[src/rtl/spram_port_ctrl.sv]
// Port A controller for the single-port RAM wrapper: valid/ready requests in,
// registered RAM address/data/write-enable out, read latency absorbed, plus a clear engine.
module spram_port_ctrl #(
    parameter int                   DATAWIDTH  = 32,
    parameter int                   ADDRWIDTH  = 10,
    parameter int                   RD_LATENCY = 2,
    parameter logic [DATAWIDTH-1:0] FILL_VALUE = '0
) (
    input  logic                 clk,
    input  logic                 rst_b,
    input  logic                 req_vld,
    output logic                 req_rdy,
    input  logic                 req_wr,
    input  logic [ADDRWIDTH-1:0] req_addr,
    input  logic [DATAWIDTH-1:0] req_wdata,
    output logic                 rsp_vld,
    output logic [DATAWIDTH-1:0] rsp_rdata,
    input  logic                 clr_start,
    output logic                 clr_busy,
    output logic                 clr_done,
    output logic [ADDRWIDTH-1:0] ram_addr,
    output logic [DATAWIDTH-1:0] ram_din,
    output logic                 ram_we,
    input  logic [DATAWIDTH-1:0] ram_dout
);

    localparam int               LW    = $clog2(RD_LATENCY + 1);
    localparam logic [ADDRWIDTH:0] DEPTH = {1'b1, {ADDRWIDTH{1'b0}}};

    typedef enum logic [1:0] {IDLE, RD_WAIT, RSP, CLEAR} state_t;

    state_t               state, state_nxt;
    logic [LW-1:0]        lat_cnt;
    logic [ADDRWIDTH:0]   clr_cnt;
    logic                 accept;
    logic                 lat_done;
    logic                 clr_last;

    assign accept   = req_vld & req_rdy;
    assign lat_done = (lat_cnt == '0);
    assign clr_last = (clr_cnt == DEPTH);

    always_ff @(posedge clk or negedge rst_b) begin
        if (!rst_b) state <= IDLE;
        else        state <= state_nxt;
    end

    always_comb begin
        state_nxt = state;
        case (state)
            IDLE: begin
                if (clr_start)            state_nxt = CLEAR;
                else if (accept && !req_wr) state_nxt = RD_WAIT;
            end
            RD_WAIT: if (lat_done) state_nxt = RSP;
            RSP:     state_nxt = (accept && !req_wr) ? RD_WAIT : IDLE;
            CLEAR:   if (clr_last) state_nxt = IDLE;
            default: state_nxt = IDLE;
        endcase
    end

    // RSP also accepts a request so reads can be issued back to back with the response.
    always_comb begin
        req_rdy  = 1'b0;
        rsp_vld  = 1'b0;
        clr_busy = 1'b0;
        case (state)
            IDLE:  req_rdy = rst_b & ~clr_start;
            RSP: begin
                rsp_vld = 1'b1;
                req_rdy = rst_b;
            end
            CLEAR: clr_busy = 1'b1;
            default: ;
        endcase
    end

    // lat_cnt counts down from RD_LATENCY starting in the address cycle, so RD_WAIT
    // lasts RD_LATENCY+1 cycles; clr_cnt holds the next clear address to issue.
    always_ff @(posedge clk or negedge rst_b) begin
        if (!rst_b) begin
            ram_addr  <= '0;
            ram_din   <= '0;
            ram_we    <= 1'b0;
            rsp_rdata <= '0;
            clr_done  <= 1'b0;
            lat_cnt   <= '0;
            clr_cnt   <= '0;
        end else begin
            ram_we   <= 1'b0;
            clr_done <= 1'b0;
            case (state)
                IDLE, RSP: begin
                    if (state == IDLE && clr_start) begin
                        ram_addr <= '0;
                        ram_din  <= FILL_VALUE;
                        ram_we   <= 1'b1;
                        clr_cnt  <= (ADDRWIDTH+1)'(1);
                    end else if (accept) begin
                        ram_addr <= req_addr;
                        if (req_wr) begin
                            ram_din <= req_wdata;
                            ram_we  <= 1'b1;
                        end else begin
                            lat_cnt <= LW'(RD_LATENCY);
                        end
                    end
                end
                RD_WAIT: begin
                    if (lat_done) rsp_rdata <= ram_dout;
                    else          lat_cnt   <= lat_cnt - LW'(1);
                end
                CLEAR: begin
                    if (clr_last) begin
                        clr_done <= 1'b1;
                        clr_cnt  <= '0;
                    end else begin
                        ram_addr <= clr_cnt[ADDRWIDTH-1:0];
                        ram_din  <= FILL_VALUE;
                        ram_we   <= 1'b1;
                        clr_cnt  <= clr_cnt + (ADDRWIDTH+1)'(1);
                    end
                end
                default: ;
            endcase
        end
    end

endmodule
[config.mk]
export PLATFORM = asap7
export DESIGN_NAME = spram_port_ctrl
export DESIGN_NICKNAME = d
export VERILOG_FILES = /design/src/rtl/spram_port_ctrl.sv
export SDC_FILE = /design/constraint.sdc
export NUM_CORES = 1
export LEC_CHECK = 0
export BUFFER_PORTS_ARGS = -buffer_cell BUFx4_ASAP7_75t_R
export CORE_UTILIZATION = 41
export CORNER = BC
export DETAILED_ROUTE_END_ITERATION = 8
export HOLD_SLACK_MARGIN = 5.0
export PLACE_DENSITY = 0.76
export SLEW_MARGIN = 15
export SYNTH_ARGS = -nofsm -noshare
export SYNTH_HDL_FRONTEND = slang
export SYNTH_SLANG_ARGS = --single-unit
[constraint.sdc]
# times in ps, capacitances in fF
create_clock -name clk -period 500 [get_ports clk]
set_input_delay 25 -clock clk [delete_from_list [all_inputs] [get_ports clk]]
set_output_delay 25 -clock clk [all_outputs]
set_load 1 [all_outputs]
[asap7_excerpts/config.mk]
# Some lines of asap7/config.mk
# The design's config.mk overrides what is set with ?=.
export DONT_USE_CELLS          = *x1p*_ASAP7* *xp*_ASAP7*
export DONT_USE_CELLS          += SDF* ICG*
export MIN_ROUTING_LAYER       ?= M2
export MIN_CLK_ROUTING_LAYER   ?= M4
export MAX_ROUTING_LAYER       ?= M7
[asap7_excerpts/tech.lef]
# Some lines of asap7/lef/asap7_tech_1x_201209.lef
LAYER M2
  TYPE ROUTING ;
  DIRECTION HORIZONTAL ;
  WIDTH 0.018 ;
  PITCH 0.045 0.036 ;
END M2
LAYER M3
  TYPE ROUTING ;
  DIRECTION VERTICAL ;
  PITCH 0.036 ;
  WIDTH 0.018 ;
END M3
LAYER M4
  TYPE ROUTING ;
  DIRECTION HORIZONTAL ;
  PITCH 0.048 ;
  WIDTH 0.024 ;
END M4
LAYER M5
  TYPE ROUTING ;
  DIRECTION VERTICAL ;
  PITCH 0.048 ;
  WIDTH 0.024 ;
END M5
LAYER M6
  TYPE ROUTING ;
  DIRECTION HORIZONTAL ;
  PITCH 0.064 ;
  WIDTH 0.032 ;
END M6
LAYER M7
  TYPE ROUTING ;
  DIRECTION VERTICAL ;
  PITCH 0.064 ;
  WIDTH 0.032 ;
  TYPE ROUTING ;
  DIRECTION VERTICAL ;
END M7
# Some lines of asap7/lef/asap7sc7p5t_28_R_1x_220121a.lef
SITE asap7sc7p5t
  CLASS CORE ;
  SIZE 0.054 BY 0.270 ;
END asap7sc7p5t
[asap7_excerpts/setRC.tcl]
# Some lines of asap7/setRC.tcl
# kohm/um and fF/um, for estimates until the routed wires are extracted.
set_layer_rc -layer M2 -resistance 4.62311E-02 -capacitance 1.84542E-01
set_layer_rc -layer M3 -resistance 3.63251E-02 -capacitance 1.53955E-01
set_layer_rc -layer M4 -resistance 2.03083E-02 -capacitance 1.89434E-01
set_layer_rc -layer M5 -resistance 1.93005E-02 -capacitance 1.71593E-01
set_layer_rc -layer M6 -resistance 1.18619E-02 -capacitance 1.76146E-01
set_layer_rc -layer M7 -resistance 1.25311E-02 -capacitance 1.47030E-01
set_wire_rc -signal -resistance 3.23151E-02 -capacitance 1.73323E-01
set_wire_rc -clock -resistance 5.13971E-02 -capacitance 1.44549E-01
[asap7_excerpts/cells.lib]
/* Excerpt of the cell library that the flow read, with its values unchanged. It holds, for a
   selection of cell families, the type with the most instances after synthesis (run 1). Some cells
   of the worst setup path after synthesis (run 1) are included. Some of that path's arcs have their
   delay table, in full. Units and nominal conditions, the same in each file, are given once.
   Everything else is left out. */
/* asap7/lib/NLDM/asap7sc7p5t_AO_RVT_FF_nldm_211120.lib.gz */
library (asap7sc7p5t_AO_RVT_FF_nldm_211120) {
  delay_model : table_lookup;
  capacitive_load_unit (1,ff);
  leakage_power_unit : "1pW";
  time_unit : "1ps";
  voltage_unit : "1V";
  nom_temperature : 0;
  nom_voltage : 0.77;
  operating_conditions (PVT_0P77V_0C) {
    process : 1;
    temperature : 0;
    voltage : 0.77;
  }
  cell (AO21x1_ASAP7_75t_R) {
    area : 0.08748;
    leakage_power () {
      value : 82.0151;
    }
    pin (Y) {
      direction : output;
      function : "(A1 * A2) + (B)";
      max_capacitance : 46.08;
    }
    pin (A1) {
      direction : input;
      capacitance : 0.620008;
      rise_capacitance : 0.620008;
      fall_capacitance : 0.611597;
    }
    pin (A2) {
      direction : input;
      capacitance : 0.634173;
      rise_capacitance : 0.634173;
      fall_capacitance : 0.634001;
    }
    pin (B) {
      direction : input;
      capacitance : 0.634463;
      rise_capacitance : 0.626818;
      fall_capacitance : 0.634463;
    }
  }
}
/* asap7/lib/NLDM/asap7sc7p5t_INVBUF_RVT_FF_nldm_220122.lib.gz */
library (asap7sc7p5t_INVBUF_RVT_FF_nldm_211120) {
  cell (INVx1_ASAP7_75t_R) {
    area : 0.04374;
    leakage_power () {
      value : 32.6162;
    }
    pin (Y) {
      direction : output;
      function : "!A";
      max_capacitance : 46.08;
    }
    pin (A) {
      direction : input;
      capacitance : 0.683716;
      rise_capacitance : 0.683678;
      fall_capacitance : 0.683716;
    }
  }
}
/* asap7/lib/NLDM/asap7sc7p5t_OA_RVT_FF_nldm_211120.lib.gz */
library (asap7sc7p5t_OA_RVT_FF_nldm_211120) {
  lu_table_template (delay_template_7x7_x1) {
    variable_1 : input_net_transition;
    variable_2 : total_output_net_capacitance;
  }
  cell (OAI21x1_ASAP7_75t_R) {
    area : 0.11664;
    leakage_power () {
      value : 91.5746;
    }
    pin (Y) {
      direction : output;
      function : "(!A1 * !A2) + (!B)";
      max_capacitance : 46.08;
      timing () {
        related_pin : "A1";
        timing_sense : negative_unate;
        timing_type : combinational;
        cell_rise (delay_template_7x7_x1) {
          index_1 ("5, 10, 20, 40, 80, 160, 320");
          index_2 ("0.72, 1.44, 2.88, 5.76, 11.52, 23.04, 46.08");
          values ( \
            "7.6241, 9.54004, 13.247, 20.5936, 35.1885, 64.3767, 122.719", \
            "9.12952, 11.0154, 14.7337, 22.0504, 36.7651, 65.9289, 124.215", \
            "11.6419, 13.9745, 17.9575, 25.3339, 39.8842, 68.9281, 127.262", \
            "15.0582, 18.0923, 23.2044, 31.831, 46.4458, 75.3441, 133.735", \
            "19.9028, 23.8258, 30.5066, 41.588, 58.9753, 88.3953, 146.111", \
            "27.3357, 32.2726, 40.6349, 55.1452, 78.124, 113.971, 172.629", \
            "39.0794, 45.3435, 56.0742, 74.0835, 104.022, 150.002, 223.298" \
          );
        }
      }
    }
    pin (A1) {
      direction : input;
      capacitance : 1.23921;
      rise_capacitance : 1.23921;
      fall_capacitance : 1.22492;
    }
    pin (A2) {
      direction : input;
      capacitance : 1.07892;
      rise_capacitance : 1.07761;
      fall_capacitance : 1.07892;
    }
    pin (B) {
      direction : input;
      capacitance : 1.37889;
      rise_capacitance : 1.37827;
      fall_capacitance : 1.37889;
    }
  }
}
/* asap7/lib/NLDM/asap7sc7p5t_SIMPLE_RVT_FF_nldm_211120.lib.gz */
library (asap7sc7p5t_SIMPLE_RVT_FF_nldm_250407) {
  lu_table_template (delay_template_7x7) {
    variable_1 : input_net_transition;
    variable_2 : total_output_net_capacitance;
  }
  cell (AND2x2_ASAP7_75t_R) {
    area : 0.08748;
    cell_leakage_power : 91.3895;
    leakage_power () {
      value : 91.3895;
    }
    pin (Y) {
      direction : output;
      function : "(A * B)";
      max_capacitance : 92.16;
    }
    pin (A) {
      direction : input;
      capacitance : 0.565527;
      rise_capacitance : 0.565527;
      fall_capacitance : 0.554236;
    }
    pin (B) {
      direction : input;
      capacitance : 0.577011;
      rise_capacitance : 0.576139;
      fall_capacitance : 0.577011;
    }
  }
  cell (OR5x1_ASAP7_75t_R) {
    area : 0.11664;
    pin (Y) {
      direction : output;
      function : "(A) + (B) + (C) + (D) + (E)";
      max_capacitance : 46.08;
      timing () {
        related_pin : "D";
        timing_sense : positive_unate;
        timing_type : combinational;
        cell_fall (delay_template_7x7) {
          index_1 ("5, 10, 20, 40, 80, 160, 320");
          index_2 ("0.72, 1.44, 2.88, 5.76, 11.52, 23.04, 46.08");
          values ( \
            "31.0154, 34.1902, 39.3472, 47.8413, 62.5728, 89.858, 143.277", \
            "31.9488, 35.1254, 40.2692, 48.7728, 63.4906, 90.7866, 144.206", \
            "33.6021, 36.7786, 41.9195, 50.4247, 65.15, 92.4509, 145.871", \
            "36.3921, 39.5975, 44.7668, 53.2798, 68.0244, 95.3381, 148.739", \
            "40.2084, 43.5131, 48.8743, 57.6098, 72.5667, 99.9795, 153.383", \
            "46.3699, 49.8347, 55.3851, 64.3203, 79.5006, 107.21, 160.851", \
            "57.3596, 61.1592, 67.1435, 76.5934, 92.1576, 120.086, 173.673" \
          );
        }
      }
    }
    pin (A) {
      direction : input;
      capacitance : 0.56734;
      rise_capacitance : 0.56734;
      fall_capacitance : 0.565436;
    }
    pin (B) {
      direction : input;
      capacitance : 0.522478;
      rise_capacitance : 0.511084;
      fall_capacitance : 0.522478;
    }
    pin (C) {
      direction : input;
      capacitance : 0.520474;
      rise_capacitance : 0.508527;
      fall_capacitance : 0.520474;
    }
    pin (D) {
      direction : input;
      capacitance : 0.52088;
      rise_capacitance : 0.508005;
      fall_capacitance : 0.52088;
    }
    pin (E) {
      direction : input;
      capacitance : 0.561649;
      rise_capacitance : 0.547954;
      fall_capacitance : 0.561649;
    }
  }
}
/* asap7/lib/NLDM/asap7sc7p5t_SEQ_RVT_FF_nldm_220123.lib */
library (asap7sc7p5t_SEQ_RVT_FF_nldm_220123) {
  lu_table_template (delay_template_7x7) {
    variable_1 : input_net_transition;
    variable_2 : total_output_net_capacitance;
  }
  cell (DFFASRHQNx1_ASAP7_75t_R) {
    area : 0.37908;
    leakage_power () {
      value : 190.671;
    }
    pin (QN) {
      direction : output;
      function : "IQN";
      max_capacitance : 46.08;
      timing () {
        related_pin : "CLK";
        timing_sense : non_unate;
        timing_type : rising_edge;
        cell_fall (delay_template_7x7) {
          index_1 ("5, 10, 20, 40, 80, 160, 320");
          index_2 ("0.72, 1.44, 2.88, 5.76, 11.52, 23.04, 46.08");
          values ( \
            "36.5224, 40.4407, 46.7566, 56.3899, 71.9257, 99.6584, 153.253", \
            "38.0546, 41.9779, 48.2945, 57.9249, 73.4601, 101.169, 154.744", \
            "40.8568, 44.7739, 51.0991, 60.73, 76.2625, 103.966, 157.508", \
            "45.0069, 48.9207, 55.2367, 64.8754, 80.4174, 108.155, 161.747", \
            "50.5199, 54.4289, 60.7485, 70.3828, 85.9414, 113.695, 167.257", \
            "57.7569, 61.6462, 67.9493, 77.5765, 93.1119, 120.851, 174.49", \
            "66.8251, 70.6945, 76.9778, 86.5942, 102.135, 129.85, 183.41" \
          );
        }
      }
    }
    pin (CLK) {
      direction : input;
      capacitance : 0.503152;
      rise_capacitance : 0.503152;
      fall_capacitance : 0.502958;
    }
    pin (D) {
      direction : input;
      capacitance : 0.623429;
      rise_capacitance : 0.623429;
      fall_capacitance : 0.620511;
    }
    pin (RESETN) {
      direction : input;
      capacitance : 0.802909;
      rise_capacitance : 0.802909;
      fall_capacitance : 0.800303;
    }
    pin (SETN) {
      direction : input;
      capacitance : 1.16446;
      rise_capacitance : 1.16211;
      fall_capacitance : 1.16446;
    }
    ff (IQN,IQNN) {
      clear : "!SETN";
      clocked_on : "CLK";
      next_state : "!D";
      preset : "!RESETN";
    }
  }
}
### Cells and area after synthesis (run 1), for the excerpt's cell types

Cells by type:

| library cell | number | area of all instances (µm²) |
|---|---|---|
| INVx1 | 124 | 5.424 |
| DFFASRHQNx1 | 91 | 34.496 |
| AO21x1 | 44 | 3.849 |
| OAI21x1 | 40 | 4.666 |
| AND2x2 | 37 | 3.237 |
| OR5x1 | 2 | 0.233 |
| other types (21) | 152 | 15.644 |
| all cells | 490 | 67.549 |

### Worst setup path after synthesis (run 1), arc by arc

Ideal clock, no wire load.

| launch | value |
|---|---|
| kind | register to register |
| launch clock arrival | 0.0 ps |

Arc by arc:

| library cell | timing arc | transitions | input slew (ps) | load capacitance (fF) | cell delay (ps) | arrival at the output (ps) |
|---|---|---|---|---|---|---|
| DFFASRHQNx1 | CLK -> QN | rise -> fall | 0.0 | 0.58 | 34.2 | 34.2 |
| BUFx2 | A -> Y | fall -> fall | 13.4 | 5.78 | 22.1 | 56.3 |
| OR5x1 | D -> Y | fall -> fall | 17.4 | 4.08 | 45.0 | 101.4 |
| OR5x1 | D -> Y | fall -> fall | 28.6 | 3.01 | 43.5 | 144.9 |
| OAI21x1 | A1 -> Y | fall -> rise | 23.4 | 1.00 | 13.2 | 158.1 |
| AO31x2 | B -> Y | rise -> rise | 15.7 | 0.62 | 18.8 | 176.9 |

| at the end point | value |
|---|---|
| data arrival time | 176.9 ps |
| data required time | 485.3 ps |
| path slack | 308.4 ps |

==> insert_results.sql, run 1 <==
INSERT INTO impl_metrics (metric_group, metric, value, unit) VALUES
('run_status', 'run_status', 'complete, no violations', ''),
('die', 'die_area', '220', 'sq um'),
('critical_path', 'timing.critical_path.to_type', 'flip-flop', ''),
('timing', 'tightest_slew', '188', 'ps'),
('clock_network', 'post_cts.resized_instances', '0', ''),
('route', 'drtAntennaViolNets', '0', ''),
('worst_hold_path', 'timing.hold.worst.class', 'in -> reg', ''),
('place', 'placedInstanceArea', '87.5', 'sq um'),
('route', 'drt_iter0_markers', '75', ''),
('timing', 'skew', '3.89', 'ps'),
('clock_network', 'clockRootBuffer', 'BUFx4_ASAP7_75t_R', ''),
('grt', 'vias_in_the_first_global_route', '5346', ''),
('yosys', 'yosys_most_used_dff', 'DFFASRHQNx1_ASAP7_75t_R', ''),
('clock_network', 'post_cts.repair.setup_buffers', '0', ''),
('place', 'routabilityCongestion', '0.581', ''),
('yosys', 'synth_largest_type_area_fraction', '51.1', '%'),
('cells_and_area', 'flow.area_growth_from_synthesis', '40.9', '%'),
('yosys', 'synthesis.area', '67.5', 'sq um'),
('yosys', 'synth-async-reset-ratio', '100', '%'),
('die', 'io-pin-count', '158', ''),
('timing', 'hold_viol', '0', ''),
('yosys', 'sequential_area_share_after_synthesis', '51.1', '%'),
('cells_and_area', 'finalNonFillerCells', '898', ''),
('critical_path', 'path_max_fanout', '60', ''),
('timing', 'totalNegativeSetupSlack', '0', 'ps'),
('cells_and_area', 'design.final.nets', '878', ''),
('die', 'die_height', '14.8', 'um'),
('yosys', 'synthDistinctLibCells', '27', ''),
('timing', 'fmaxAchievable', '2880', 'MHz'),
('critical_path', 'ff2ff_path_depth', '6', ''),
('clock_network', 'cts_tree', 'done', ''),
('power_and_ir_drop', 'irDropWorstVdd', '3.39', 'mV'),
('cells_and_area', 'final_layout_size_suffix_gt1_share', '40.7', '%'),
('yosys', 'synth_top_cell_by_area', 'DFFASRHQNx1_ASAP7_75t_R', ''),
('critical_path', 'rr_startpoint', 'state[0]', ''),
('yosys', 'synth_seq_cells', '91', ''),
('timing', 'finalCritPeriodShare', '69.5', '%'),
('timing', 'timing.max_slew.rel_slack', '41.4', '%'),
('grt', 'grtUsageTotal', '8.75', '%'),
('critical_path', 'worst-r2r-setup-slack', '153', 'ps'),
('clock_network', 'htree_levels', '3', ''),
('grt', 'grt-ovfl-total', '0', ''),
('clock_network', 'worst_skew_pair_latency', '49', 'ps'),
('flow_run', 'drv_cap', '0', ''),
('place', 'portBuffers', '157', ''),
('critical_path', 'crit_path_end', 'ram_din[30]', ''),
('route', 'post_drt_wl_per_cell', '1.74', 'um'),
('power_and_ir_drop', 'p_leak', '45.2', 'nW'),
('timing', 'fin_crit', '347', 'ps'),
('timing', 'rsz_0062_raised_after_global_routing', 'false', ''),
('yosys', 'netlist_top_cells_area', 'DFFASRHQNx1_ASAP7_75t_R, INVx1_ASAP7_75t_R, OAI21x1_ASAP7_75t_R', ''),
('power_and_ir_drop', 'power.density', '15200', 'nW/um^2'),
('cells_and_area', 'antenna_diode_instance_count', '0', ''),
('route', 'm3WireLength', '745', 'um'),
('route', 'routed-wl-m4', '162', 'um'),
('critical_path', 'setup.worst_path.start_class', 'flip-flop', ''),
('die', 'cell_row_count', '47', ''),
('route', 'total_wirelength', '1.57', 'mm'),
('yosys', 'synth_cells', '490', ''),
('die', 'starting_density_of_the_core', '41.6', '%'),
('clock_network', 'cts-buffers-inserted', '9', ''),
('cells_and_area', 'layout.cells.most_common', 'BUFx4_ASAP7_75t_R', ''),
('grt', 'global_route_wire_length_before_repair', '2.57', 'mm'),
('place', 'dp.final_hpwl', '1.10', 'mm'),
('route', 'viasPerCell', '6.18', ''),
('timing', 'final.hold.worst_slack', '6.74', 'ps'),
('route', 'drc_errors', '0', ''),
('yosys', 'synth.avg_cell_area', '0.138', 'sq um'),
('critical_path', 'timing.critical_path.arrival', '381', 'ps'),
('cells_and_area', 'num-fill-cells', '832', ''),
('route', 'num_vias', '5548', '');
cells in the mapped netlist (2+ instances only):
cell type and n:
OR5x1_ASAP7_75t_R 2, AND4x1_ASAP7_75t_R 4, NAND2x1_ASAP7_75t_R 5, OAI21x1_ASAP7_75t_R 40, OR2x2_ASAP7_75t_R 6, AND3x1_ASAP7_75t_R 6
NOR2x1_ASAP7_75t_R 3, AO21x1_ASAP7_75t_R 44, BUFx2_ASAP7_75t_R 28, AOI21x1_ASAP7_75t_R 13, OR4x1_ASAP7_75t_R 35, AND2x2_ASAP7_75t_R 37
OR3x1_ASAP7_75t_R 6, INVx1_ASAP7_75t_R 124, OA211x2_ASAP7_75t_R 11, AND5x1_ASAP7_75t_R 2, DFFASRHQNx1_ASAP7_75t_R 91, BUFx6f_ASAP7_75t_R 5
AOI22x1_ASAP7_75t_R 10, OA21x2_ASAP7_75t_R 11
per-stage QoR:
| stage | total power, mW | util [%] | setup WS (ps) |
|---|---|---|---|
| final | 1.45 | 58.6 | 153 |
| after global routing | 1.50 | 58.6 | 135 |
| after CTS | 1.45 | 58.5 | 161 |
| after detailed placement | 1.28 | 53.9 | 163 |
| after global placement | 1.27 | 53.9 | 169 |
| after floorplan | 1.04 | - | 308 |
layer usage:
metal	share of wire (%)	track usage, %	up-vias
M3	48	17.0	390
M2	38	20.3	2976
M7	0	0	-
M6	0	0	0
M5	4.3	3.25	0
M4	10	2.49	82
M1	-	-	2100
worst min-delay path by stage:
stage	startpoint	endpoint	slack, ps	depth (start not counted)
floorplan	rst_b	clr_cnt[0]	8	0
global placement	ram_din[27]	ram_din[27]	38	1
detailed placement	ram_din[13]	ram_din[13]	38	1
CTS	ram_dout[4]	rsp_rdata[4]	5	3
global route	req_addr[8]	ram_addr[8]	6	4
finish	req_addr[8]	ram_addr[8]	7	4
area by class of cell:
| class | count | area [sq um] | share of cell area (%) |
|---|---|---|---|
| flip-flops and latches | 91 | 34.5 | 36.2 |
| multi-input cells | 239 | 24.6 | 25.9 |
| repair buffers | 242 | 22.2 | 23.4 |
| inverters | 125 | 5.51 | 5.79 |
| tie cells | 91 | 3.98 | 4.18 |
| well taps | 94 | 2.74 | 2.88 |
| clock buffers | 10 | 0.991 | 1.04 |
| clock inverters | 6 | 0.583 | 0.613 |
sequential cells by signal, summed over array words and instances (netlist names):
| signal | flops |
|---|---|
| rsp_rdata | 32 |
| lat_cnt | 2 |
| clr_done | 1 |
| state | 2 |
| ram_din | 32 |
| ram_we | 1 |
| clr_cnt | 11 |
| ram_addr | 10 |
report_power, final:
part | internal [mW] | switching [mW]
clock | 0.0550 | 0.101
sequential | 0.424 | 0.0807
combinational | 0.415 | 0.370
worst max-delay path: stages (launching register included):
cell and delay (ps):
DFFASRHQNx1_ASAP7_75t_R 67, OR2x2_ASAP7_75t_R 46, INVx4_ASAP7_75t_R 46, AOI21x1_ASAP7_75t_R 21, BUFx3_ASAP7_75t_R 38, NOR2x2_ASAP7_75t_R 63
OAI21x1_ASAP7_75t_R 21
logic make-up (layout without fill, tap and decap cells):
kind of cell / Yosys count / in the layout / synth area share (%)
flops: 91 / 91 / 51.1
other cells: 1 / 91 / 0.0648
simple gates: 108 / 108 / 15.4
compound gates: 131 / 131 / 21.1
buf+inv: 159 / 383 / 12.4
Note: power is estimated with default switching activity, not from simulation.
==> inputs of run 2 (changes only) <==
Settings changed: ABC_AREA set to 1, PLACE_DENSITY 0.76 to 0.74.
Clock period 500 ps to 320 ps, I/O delays scaled along.
==> run 2 against run 1 <==
  * Non-clock buffer count up 33
  * Count of clock-buffer cells in the layout rose by 1
  * Maximum frequency is 31% higher
  * Hold slack gained 3.1 ps
  * Register-to-register slack got worse by 97 ps
  * First-iteration DRC count increased by 45%
  * Synthesized area grew 16%
  * Final cell count rose by 13%
  * Die area increased by 14%
  * Critical endpoint is now clr_cnt[4]
==> insert_results.sql, run 2 <==
INSERT INTO impl_metrics (metric_group, metric, value, unit) VALUES
('cells_and_area', 'final_cell_mix', 'BUFx4_ASAP7_75t_R, BUFx2_ASAP7_75t_R, INVx1_ASAP7_75t_R, DFFASRHQNx1_ASAP7_75t_R, TIEHIx1_ASAP7_75t_R', ''),
('power_and_ir_drop', 'irDropWorstVdd', '7.88', 'mV'),
('die', 'die_x', '15.8', 'um'),
('yosys', 'synthDistinctLibCells', '31', ''),
('critical_path', 'path_max_fanout', '47', ''),
('timing', 'finalCritPeriodShare', '82.6', '%'),
('route', 'drc_errors', '0', ''),
('clock_network', 'clockRootBuffer', 'BUFx4_ASAP7_75t_R', ''),
('route', 'num_vias', '6127', ''),
('critical_path', 'crit_path_end', 'clr_cnt[4]', ''),
('timing', 'finalWorstSetupSlack', '55.7', 'ps'),
('power_and_ir_drop', 'power.density', '23400', 'nW/um^2'),
('place', 'dp.final_hpwl', '1.25', 'mm'),
('critical_path', 'worstSetupStartpoint', 'state[1]', ''),
('timing', 'pins_over_their_slew_limit', '0', ''),
('place', 'place_worst_setup_slack', '58.0', 'ps'),
('critical_path', 'rr_startpoint', 'state[1]', ''),
('place', 'routabilityCongestion', '0.553', ''),
('timing', 'tightest_slew', '164', 'ps'),
('cells_and_area', 'final_layout_size_suffix_gt1_share', '38.8', '%'),
('flow_run', 'drv_cap', '0', ''),
('timing', 'fin_crit', '264', 'ps'),
('route', 'drtAntennaViolNets', '0', ''),
('critical_path', 'ff2ff_path_depth', '7', ''),
('route', 'total_wirelength', '1.80', 'mm'),
('cells_and_area', 'finalNonFillerCells', '1012', ''),
('worst_hold_path', 'timing.hold.worst.class', 'in -> reg', ''),
('grt', 'grt-ovfl-total', '0', ''),
('timing', 'fmaxAchievable', '3780', 'MHz'),
('yosys', 'fraction_of_the_mapped_netlist_area_in_compound_gates', '15.0', '%'),
('cells_and_area', 'layout.cells.most_common', 'BUFx4_ASAP7_75t_R', ''),
('yosys', 'synth_comb_area_leader', 'simple AND/OR/NAND/NOR gates', ''),
('yosys', 'synth_largest_type_area_fraction', '44.0', '%'),
('grt', 'vias_in_the_first_global_route', '5937', ''),
('die', 'die_height', '15.8', 'um'),
('yosys', 'synthSimpleGateAreaFrac', '29.4', '%'),
('yosys', 'synthesis.area', '78.4', 'sq um'),
('critical_path', 'timing.critical_path.arrival', '301', 'ps'),
('yosys', 'ys_warn_count', '1', ''),
('place', 'placed_cells', '886', ''),
('timing', 'timing.max_slew.rel_slack', '48.7', '%'),
('critical_path', 'crit_path_cell_trace', 'INVx2 > NOR2x2 > INVx4 > NAND2x2 > INVx1 > NAND2x1 > AND2x2', ''),
('clock_network', 'clk_path_buf_depth', '2', ''),
('die', 'starting_density_of_the_core', '42.2', '%'),
('cells_and_area', 'antenna_diode_instance_count', '0', ''),
('run_status', 'run_status', 'complete, no violations', ''),
('yosys', 'netlist_top_cells_area', 'DFFASRHQNx1_ASAP7_75t_R, NAND3x1_ASAP7_75t_R, OAI21x1_ASAP7_75t_R', ''),
('timing', 'skew', '3.79', 'ps'),
('clock_network', 'cts-buffers-inserted', '9', ''),
('critical_path', 'setup.worst_path.start_class', 'flip-flop', ''),
('yosys', 'synth_top_cell_by_area', 'DFFASRHQNx1_ASAP7_75t_R', ''),
('clock_network', 'worst_skew_pair_latency', '49', 'ps'),
('worst_hold_path', 'worst_hold_startpoint', 'req_vld', ''),
('timing', 'timing.final.setup_violations', '0', ''),
('timing', 'rsz_0062_raised_after_global_routing', 'false', ''),
('die', 'core_area', '186', 'sq um'),
('critical_path', 'critical_path_slowest_stage_cell', 'DFFASRHQNx1_ASAP7_75t_R', ''),
('yosys', 'synth-xor-area-share', '0.205', '%'),
('cells_and_area', 'largestRegisters', 'ram_din (32), rsp_rdata (32), clr_cnt (11)', ''),
('critical_path', 'timing_worst_setup_path_type', 'reg -> reg', ''),
('critical_path', 'worst_r2r_endpoint', 'clr_cnt[4]', ''),
('yosys', 'yosys_most_used_dff', 'DFFASRHQNx1_ASAP7_75t_R', ''),
('critical_path', 'worst-r2r-setup-slack', '56', 'ps'),
('yosys', 'sequential_area_share_after_synthesis', '44.0', '%'),
('power_and_ir_drop', 'p_leak', '55.0', 'nW'),
('critical_path', 'timing.critical_path.to_type', 'flip-flop', ''),
('yosys', 'synth-adder-area-share', '0', '%'),
('yosys', 'synth_seq_cells', '91', ''),
('yosys', 'synth-async-reset-ratio', '100', '%'),
('clock_network', 'htree_levels', '3', ''),
('yosys', 'synth.avg_cell_area', '0.138', 'sq um'),
('yosys', 'most_frequent_cell_after_synthesis', 'INVx1_ASAP7_75t_R', ''),
('grt', 'grtUsageTotal', '8.92', '%'),
('timing', 'totalNegativeSetupSlack', '0', 'ps'),
('cells_and_area', 'flow.area_growth_from_synthesis', '37.4', '%'),
('cells_and_area', 'design.final.nets', '986', ''),
('place', 'portBuffers', '157', ''),
('critical_path', 'crit_required', '357', 'ps'),
('grt', 'global_route_wire_length_before_repair', '2.85', 'mm'),
('grt', 'largest_net_degree_at_the_start_of_global_routing', '48', ''),
('clock_network', 'cts.sinks', '91', ''),
('route', 'drt_iter0_markers', '109', ''),
('critical_path', 'cp_num_cells', '7', ''),
('route', 'post_drt_wl_per_cell', '1.78', 'um'),
('route', 'viasPerCell', '6.05', ''),
('clock_network', 'cts_tree', 'done', ''),
('timing', 'final.hold.worst_slack', '9.82', 'ps'),
('timing', 'hold_viol', '0', ''),
('clock_network', 'cts.clk_slew.worst_paths', '20', 'ps'),
('route', 'firstDrtPassIters', '4', ''),
('yosys', 'netlist_top_cells_count', 'INVx1_ASAP7_75t_R, DFFASRHQNx1_ASAP7_75t_R, NAND2x1_ASAP7_75t_R, AO21x1_ASAP7_75t_R', ''),
('die', 'io-pin-count', '158', ''),
('yosys', 'synth_cells', '568', ''),
('critical_path', 'crit_family', 'simple AND/OR/NAND/NOR gates', ''),
('critical_path', 'cp.buffers_inverters', '3', ''),
('critical_path', 'worst_path_largest_cell_delay', '68', 'ps'),
('die', 'cell_row_count', '50', ''),
('die', 'die_area', '250', 'sq um');
==> run 2: cell families after synthesis <==
group                     Yosys count
DFF                                91
and+or+nand+nor                   220
buffers and inverters             141
AOI/OAI and AO/OA                 114
other                               1
xor gates and xnor gates            1
==> run 2: layout make-up <==
type	count	area (sq um)
clock buffers	11	1.39
tie cells	91	3.98
inverters	104	4.68
multi-input cells	335	35.0
fillers	961	78.2
repair buffers	275	24.9
clock inverters	5	0.394
well taps	100	2.92
flip-flops and latches	91	34.5
==> run 2: worst min path at each step <==
stage	cells after the start	slack [ps]	to
final	5	10	state[0]
after global routing	5	8	state[0]
after CTS	5	8	state[0]
after detailed placement	1	32	ram_din[26]
after global placement	1	33	ram_din[25]
after floorplan	0	-0.9	clr_cnt[0]
==> run 2: power breakdown <==
group	total (mW)	switching, mW	internal, mW
Sequential	0.698	0.0760	0.622
Combinational	1.55	0.866	0.679
Clock	0.273	0.155	0.119
==> run 2: per-layer routing <==
metal	share of wire [%]	wire length, um	up-vias	GRT usage (%)
M1	-	-	2362	-
M2	34	615	3272	18.6
M3	51	913	355	18.8
M4	7.5	135	136	1.64
M5	7.5	135	2	4.41
M6	0	0	0	0
M7	0	0	-	0
==> run 2: through the flow <==
step	area [sq um]	utilization (%)	power [mW]
2_1_floorplan	82.3	-	1.93
4_1_cts	108	57.9	2.53
3_3_place_gp	97.9	52.7	2.22
3_5_place_dp	97.9	52.7	2.23
6_report	108	57.9	2.52
5_1_grt	108	57.9	2.61
==> run 2: what timing repair did <==
item	in CTS	in global routing
hold buffers	110	0
endpoints found under the hold margin	120	0
setup buffers	0	0
gates resized for setup	0	0
==> run 2: worst register-to-register path, stage delays in order (launching register included) <==
cell	delay (ps)
DFFASRHQNx1_ASAP7_75t_R	68
INVx2_ASAP7_75t_R	15
NOR2x2_ASAP7_75t_R	13
INVx4_ASAP7_75t_R	19
NAND2x2_ASAP7_75t_R	57
INVx1_ASAP7_75t_R	43
NAND2x1_ASAP7_75t_R	22
AND2x2_ASAP7_75t_R	17
==> inputs of run 3 (changes only) <==
Clock period 320 ps to 273 ps, I/O delays scaled along.
==> run 3 against run 2 <==
  * Core utilization up 0.49 points
  * Critical endpoint is now ram_din[0]
  * Clock skew down 0.51 ps
  * Sequential cell count unchanged
  * Clock power up 24%
  * The run now ends with negative setup slack unresolved
  * First-iteration DRC count up 66%
  * Worst setup slack worse by 59 ps
==> insert_results.sql, run 3 (synthesis gave the netlist of run 2 again) <==
INSERT INTO impl_metrics (metric_group, metric, value, unit) VALUES
('run_status', 'run_status', 'complete, but fails checks', ''),
('run_status', 'failed_checks', 'negative setup slack', ''),
('clock_network', 'cts.clk_slew.worst_paths', '21', 'ps'),
('grt', 'largest_net_degree_at_the_start_of_global_routing', '60', ''),
('timing', 'timing.max_slew.rel_slack', '50.5', '%'),
('route', 'post_drt_wl_per_cell', '1.79', 'um'),
('cells_and_area', 'design.final.nets', '994', ''),
('critical_path', 'worst_r2r_endpoint', 'ram_din[0]', ''),
('timing', 'finalWorstSetupSlack', '-2.85', 'ps'),
('timing', 'tightest_slew', '158', 'ps'),
('power_and_ir_drop', 'netSwitchingFraction', '43.3', '%'),
('critical_path', 'path_max_fanout', '43', ''),
('place', 'placed_cells', '891', ''),
('place', 'routabilityCongestion', '0.547', ''),
('die', 'cell_row_count', '50', ''),
('critical_path', 'timing.critical_path.to_type', 'flip-flop', ''),
('power_and_ir_drop', 'finalPower', '3.01', 'mW'),
('critical_path', 'crit_path_frequent_cell', 'OAI21x1_ASAP7_75t_R', ''),
('grt', 'grtUsageTotal', '9.09', '%'),
('cells_and_area', 'design_area', '109', 'sq um'),
('cells_and_area', 'largestRegisters', 'ram_din (32), rsp_rdata (32), clr_cnt (11)', ''),
('critical_path', 'rr_startpoint', 'state[0]', ''),
('route', 'drtAntennaViolNets', '0', ''),
('die', 'starting_density_of_the_core', '42.2', '%'),
('timing', 'fin_crit', '276', 'ps'),
('timing', 'skew', '3.27', 'ps'),
('die', 'core_area', '186', 'sq um'),
('flow_run', 'drv_cap', '0', ''),
('route', 'viasPerCell', '6.07', ''),
('timing', 'timing.final.setup_violations', '7', ''),
('die', 'io-pin-count', '158', ''),
('grt', 'vias_in_the_first_global_route', '6006', ''),
('clock_network', 'cts_tree', 'done', ''),
('critical_path', 'worstSetupStartpoint', 'state[0]', ''),
('die', 'die_height', '15.8', 'um'),
('power_and_ir_drop', 'p_clk_share', '11.3', '%'),
('die', 'die_area', '250', 'sq um'),
('critical_path', 'crit_family', 'flip-flops', ''),
('critical_path', 'ff2ff_path_depth', '6', ''),
('grt', 'grt-ovfl-total', '0', ''),
('power_and_ir_drop', 'internal_power', '1.70', 'mW'),
('clock_network', 'clk_path_buf_depth', '2', ''),
('die', 'die_x', '15.8', 'um'),
('grt', 'global_route_wire_length_before_repair', '2.90', 'mm'),
('timing', 'fmaxAchievable', '3630', 'MHz'),
('cells_and_area', 'num-fill-cells', '953', ''),
('power_and_ir_drop', 'share_seq_of_total_power', '27.0', '%'),
('route', 'drc_errors', '0', ''),
('route', 'num_vias', '6188', ''),
('cells_and_area', 'finalNonFillerCells', '1020', ''),
('cells_and_area', 'flow.area_growth_from_synthesis', '38.6', '%'),
('critical_path', 'worst_path_largest_cell_delay', '73', 'ps'),
('power_and_ir_drop', 'p_leak', '55.8', 'nW'),
('place', 'portBuffers', '157', ''),
('critical_path', 'timing.critical_path.arrival', '311', 'ps'),
('clock_network', 'cts.sinks', '91', ''),
('critical_path', 'cp_num_cells', '6', ''),
('place', 'dp.final_hpwl', '1.25', 'mm'),
('critical_path', 'timing_worst_setup_path_type', 'reg -> reg', ''),
('critical_path', 'setup.worst_path.start_class', 'flip-flop', ''),
('timing', 'hold_viol', '0', ''),
('critical_path', 'crit_required', '308', 'ps'),
('power_and_ir_drop', 'power.density', '27700', 'nW/um^2'),
('place', 'placedInstanceArea', '98.4', 'sq um'),
('timing', 'finalCritPeriodShare', '101', '%'),
('cells_and_area', 'post-route-util', '58.4', '%'),
('critical_path', 'critical_path_slowest_stage_cell', 'DFFASRHQNx1_ASAP7_75t_R', ''),
('critical_path', 'cp.buffers_inverters', '2', ''),
('power_and_ir_drop', 'combinationalPowerShare', '61.7', '%'),
('worst_hold_path', 'timing.hold.worst.class', 'in -> reg', ''),
('power_and_ir_drop', 'irDropWorstVdd', '9.21', 'mV'),
('clock_network', 'cts-buffers-inserted', '9', ''),
('power_and_ir_drop', 'power.switching', '1.30', 'mW'),
('critical_path', 'crit_path_end', 'ram_din[0]', ''),
('cells_and_area', 'layout.cells.most_common', 'BUFx4_ASAP7_75t_R', ''),
('clock_network', 'clockRootBuffer', 'BUFx4_ASAP7_75t_R', ''),
('cells_and_area', 'antenna_diode_instance_count', '0', ''),
('cells_and_area', 'final_cell_mix', 'BUFx4_ASAP7_75t_R, BUFx2_ASAP7_75t_R, INVx1_ASAP7_75t_R, DFFASRHQNx1_ASAP7_75t_R, TIEHIx1_ASAP7_75t_R', ''),
('critical_path', 'worst-r2r-setup-slack', '-3', 'ps'),
('clock_network', 'htree_levels', '3', ''),
('route', 'total_wirelength', '1.82', 'mm'),
('timing', 'rsz_0062_raised_after_global_routing', 'false', ''),
('route', 'firstDrtPassIters', '4', ''),
('critical_path', 'crit_path_cell_trace', 'NOR2x2 > INVx2 > OAI21x1 > BUFx6f > OAI21x1 > NAND2x1', ''),
('cells_and_area', 'final_layout_size_suffix_gt1_share', '39.3', '%'),
('timing', 'pins_over_their_slew_limit', '0', ''),
('route', 'drt_iter0_markers', '181', ''),
('clock_network', 'worst_skew_pair_latency', '49', 'ps'),
('clock_network', 'post_cts.repair.setup_buffers', '0', '');
-- run 3: changes by cell type in the layout (fill, tap and decap cells not counted) --
cell	before	now
BUFx2_ASAP7_75t_R	110	113
BUFx3_ASAP7_75t_R	6	9
BUFx6f_ASAP7_75t_R	2	4
BUFx8_ASAP7_75t_R	0	1
INVx3_ASAP7_75t_R	4	1
INVx4_ASAP7_75t_R	1	2
INVx5_ASAP7_75t_R	2	3
-- run 3: power groups by stage --
stage / combinational, mW / clock (mW) / sequential [mW]
after detailed placement: 1.82 / 0 / 0.828
after CTS: 1.86 / 0.344 / 0.813
final: 1.85 / 0.339 / 0.812
after global routing: 1.94 / 0.357 / 0.823
after global placement: 1.81 / 0 / 0.825
after floorplan: 1.46 / 0 / 0.805
-- run 3: worst min path at each step --
stage / from / to / slack (ps) / depth (start not counted)
floorplan: rst_b / clr_cnt[0] / -3 / 0
global placement: rst_b / clr_cnt[5] / 25 / 1
detailed placement: rst_b / clr_cnt[4] / 26 / 1
CTS: req_vld / state[0] / 7 / 5
global route: req_wdata[15] / ram_din[15] / 5 / 5
finish: req_wdata[13] / ram_din[13] / 8 / 5
-- run 3: final cells by class --
| cell class | count | area [sq um] | share of cell area (%) |
|---|---|---|---|
| multi-input cells | 335 | 35.0 | 32.2 |
| clock inverters | 4 | 0.365 | 0.336 |
| repair buffers | 283 | 25.6 | 23.6 |
| inverters | 104 | 4.68 | 4.31 |
| flip-flops and latches | 91 | 34.5 | 31.8 |
| tie cells | 91 | 3.98 | 3.66 |
| well taps | 100 | 2.92 | 2.68 |
| clock buffers | 12 | 1.56 | 1.44 |
-- run 3: what timing repair did --
item,4_1_cts,5_1_grt
resized for setup,0,0
endpoints found under the hold margin,109,0
hold buffers,113,0
-- run 3: per-stage QoR --
step | hold WS (ps) | worst slack, ps | setup TNS, ps
floorplan | -3.25 | 85.7 | 0
global placement | 25.2 | 37.7 | 0
detailed placement | 25.6 | 32.6 | 0
CTS | 6.56 | 27.8 | 0
global route | 5.45 | 10.7 | 0
finish | 8.43 | -2.85 | -9.73
-- run 3: per-layer routing --
metal	track usage (%)	vias up	wire length, um
M1	-	2378	-
M2	19.1	3301	603
M3	19.6	376	951
M4	1.54	133	146
M5	3.95	0	122
M6	0	0	0
M7	0	-	0
-- run 3: worst register-to-register path, stage delays in order, from the launching register on --
cell and delay, ps:
DFFASRHQNx1_ASAP7_75t_R 73, NOR2x2_ASAP7_75t_R 40, INVx2_ASAP7_75t_R 34, OAI21x1_ASAP7_75t_R 19, BUFx6f_ASAP7_75t_R 22, OAI21x1_ASAP7_75t_R 61, NAND2x1_ASAP7_75t_R 14
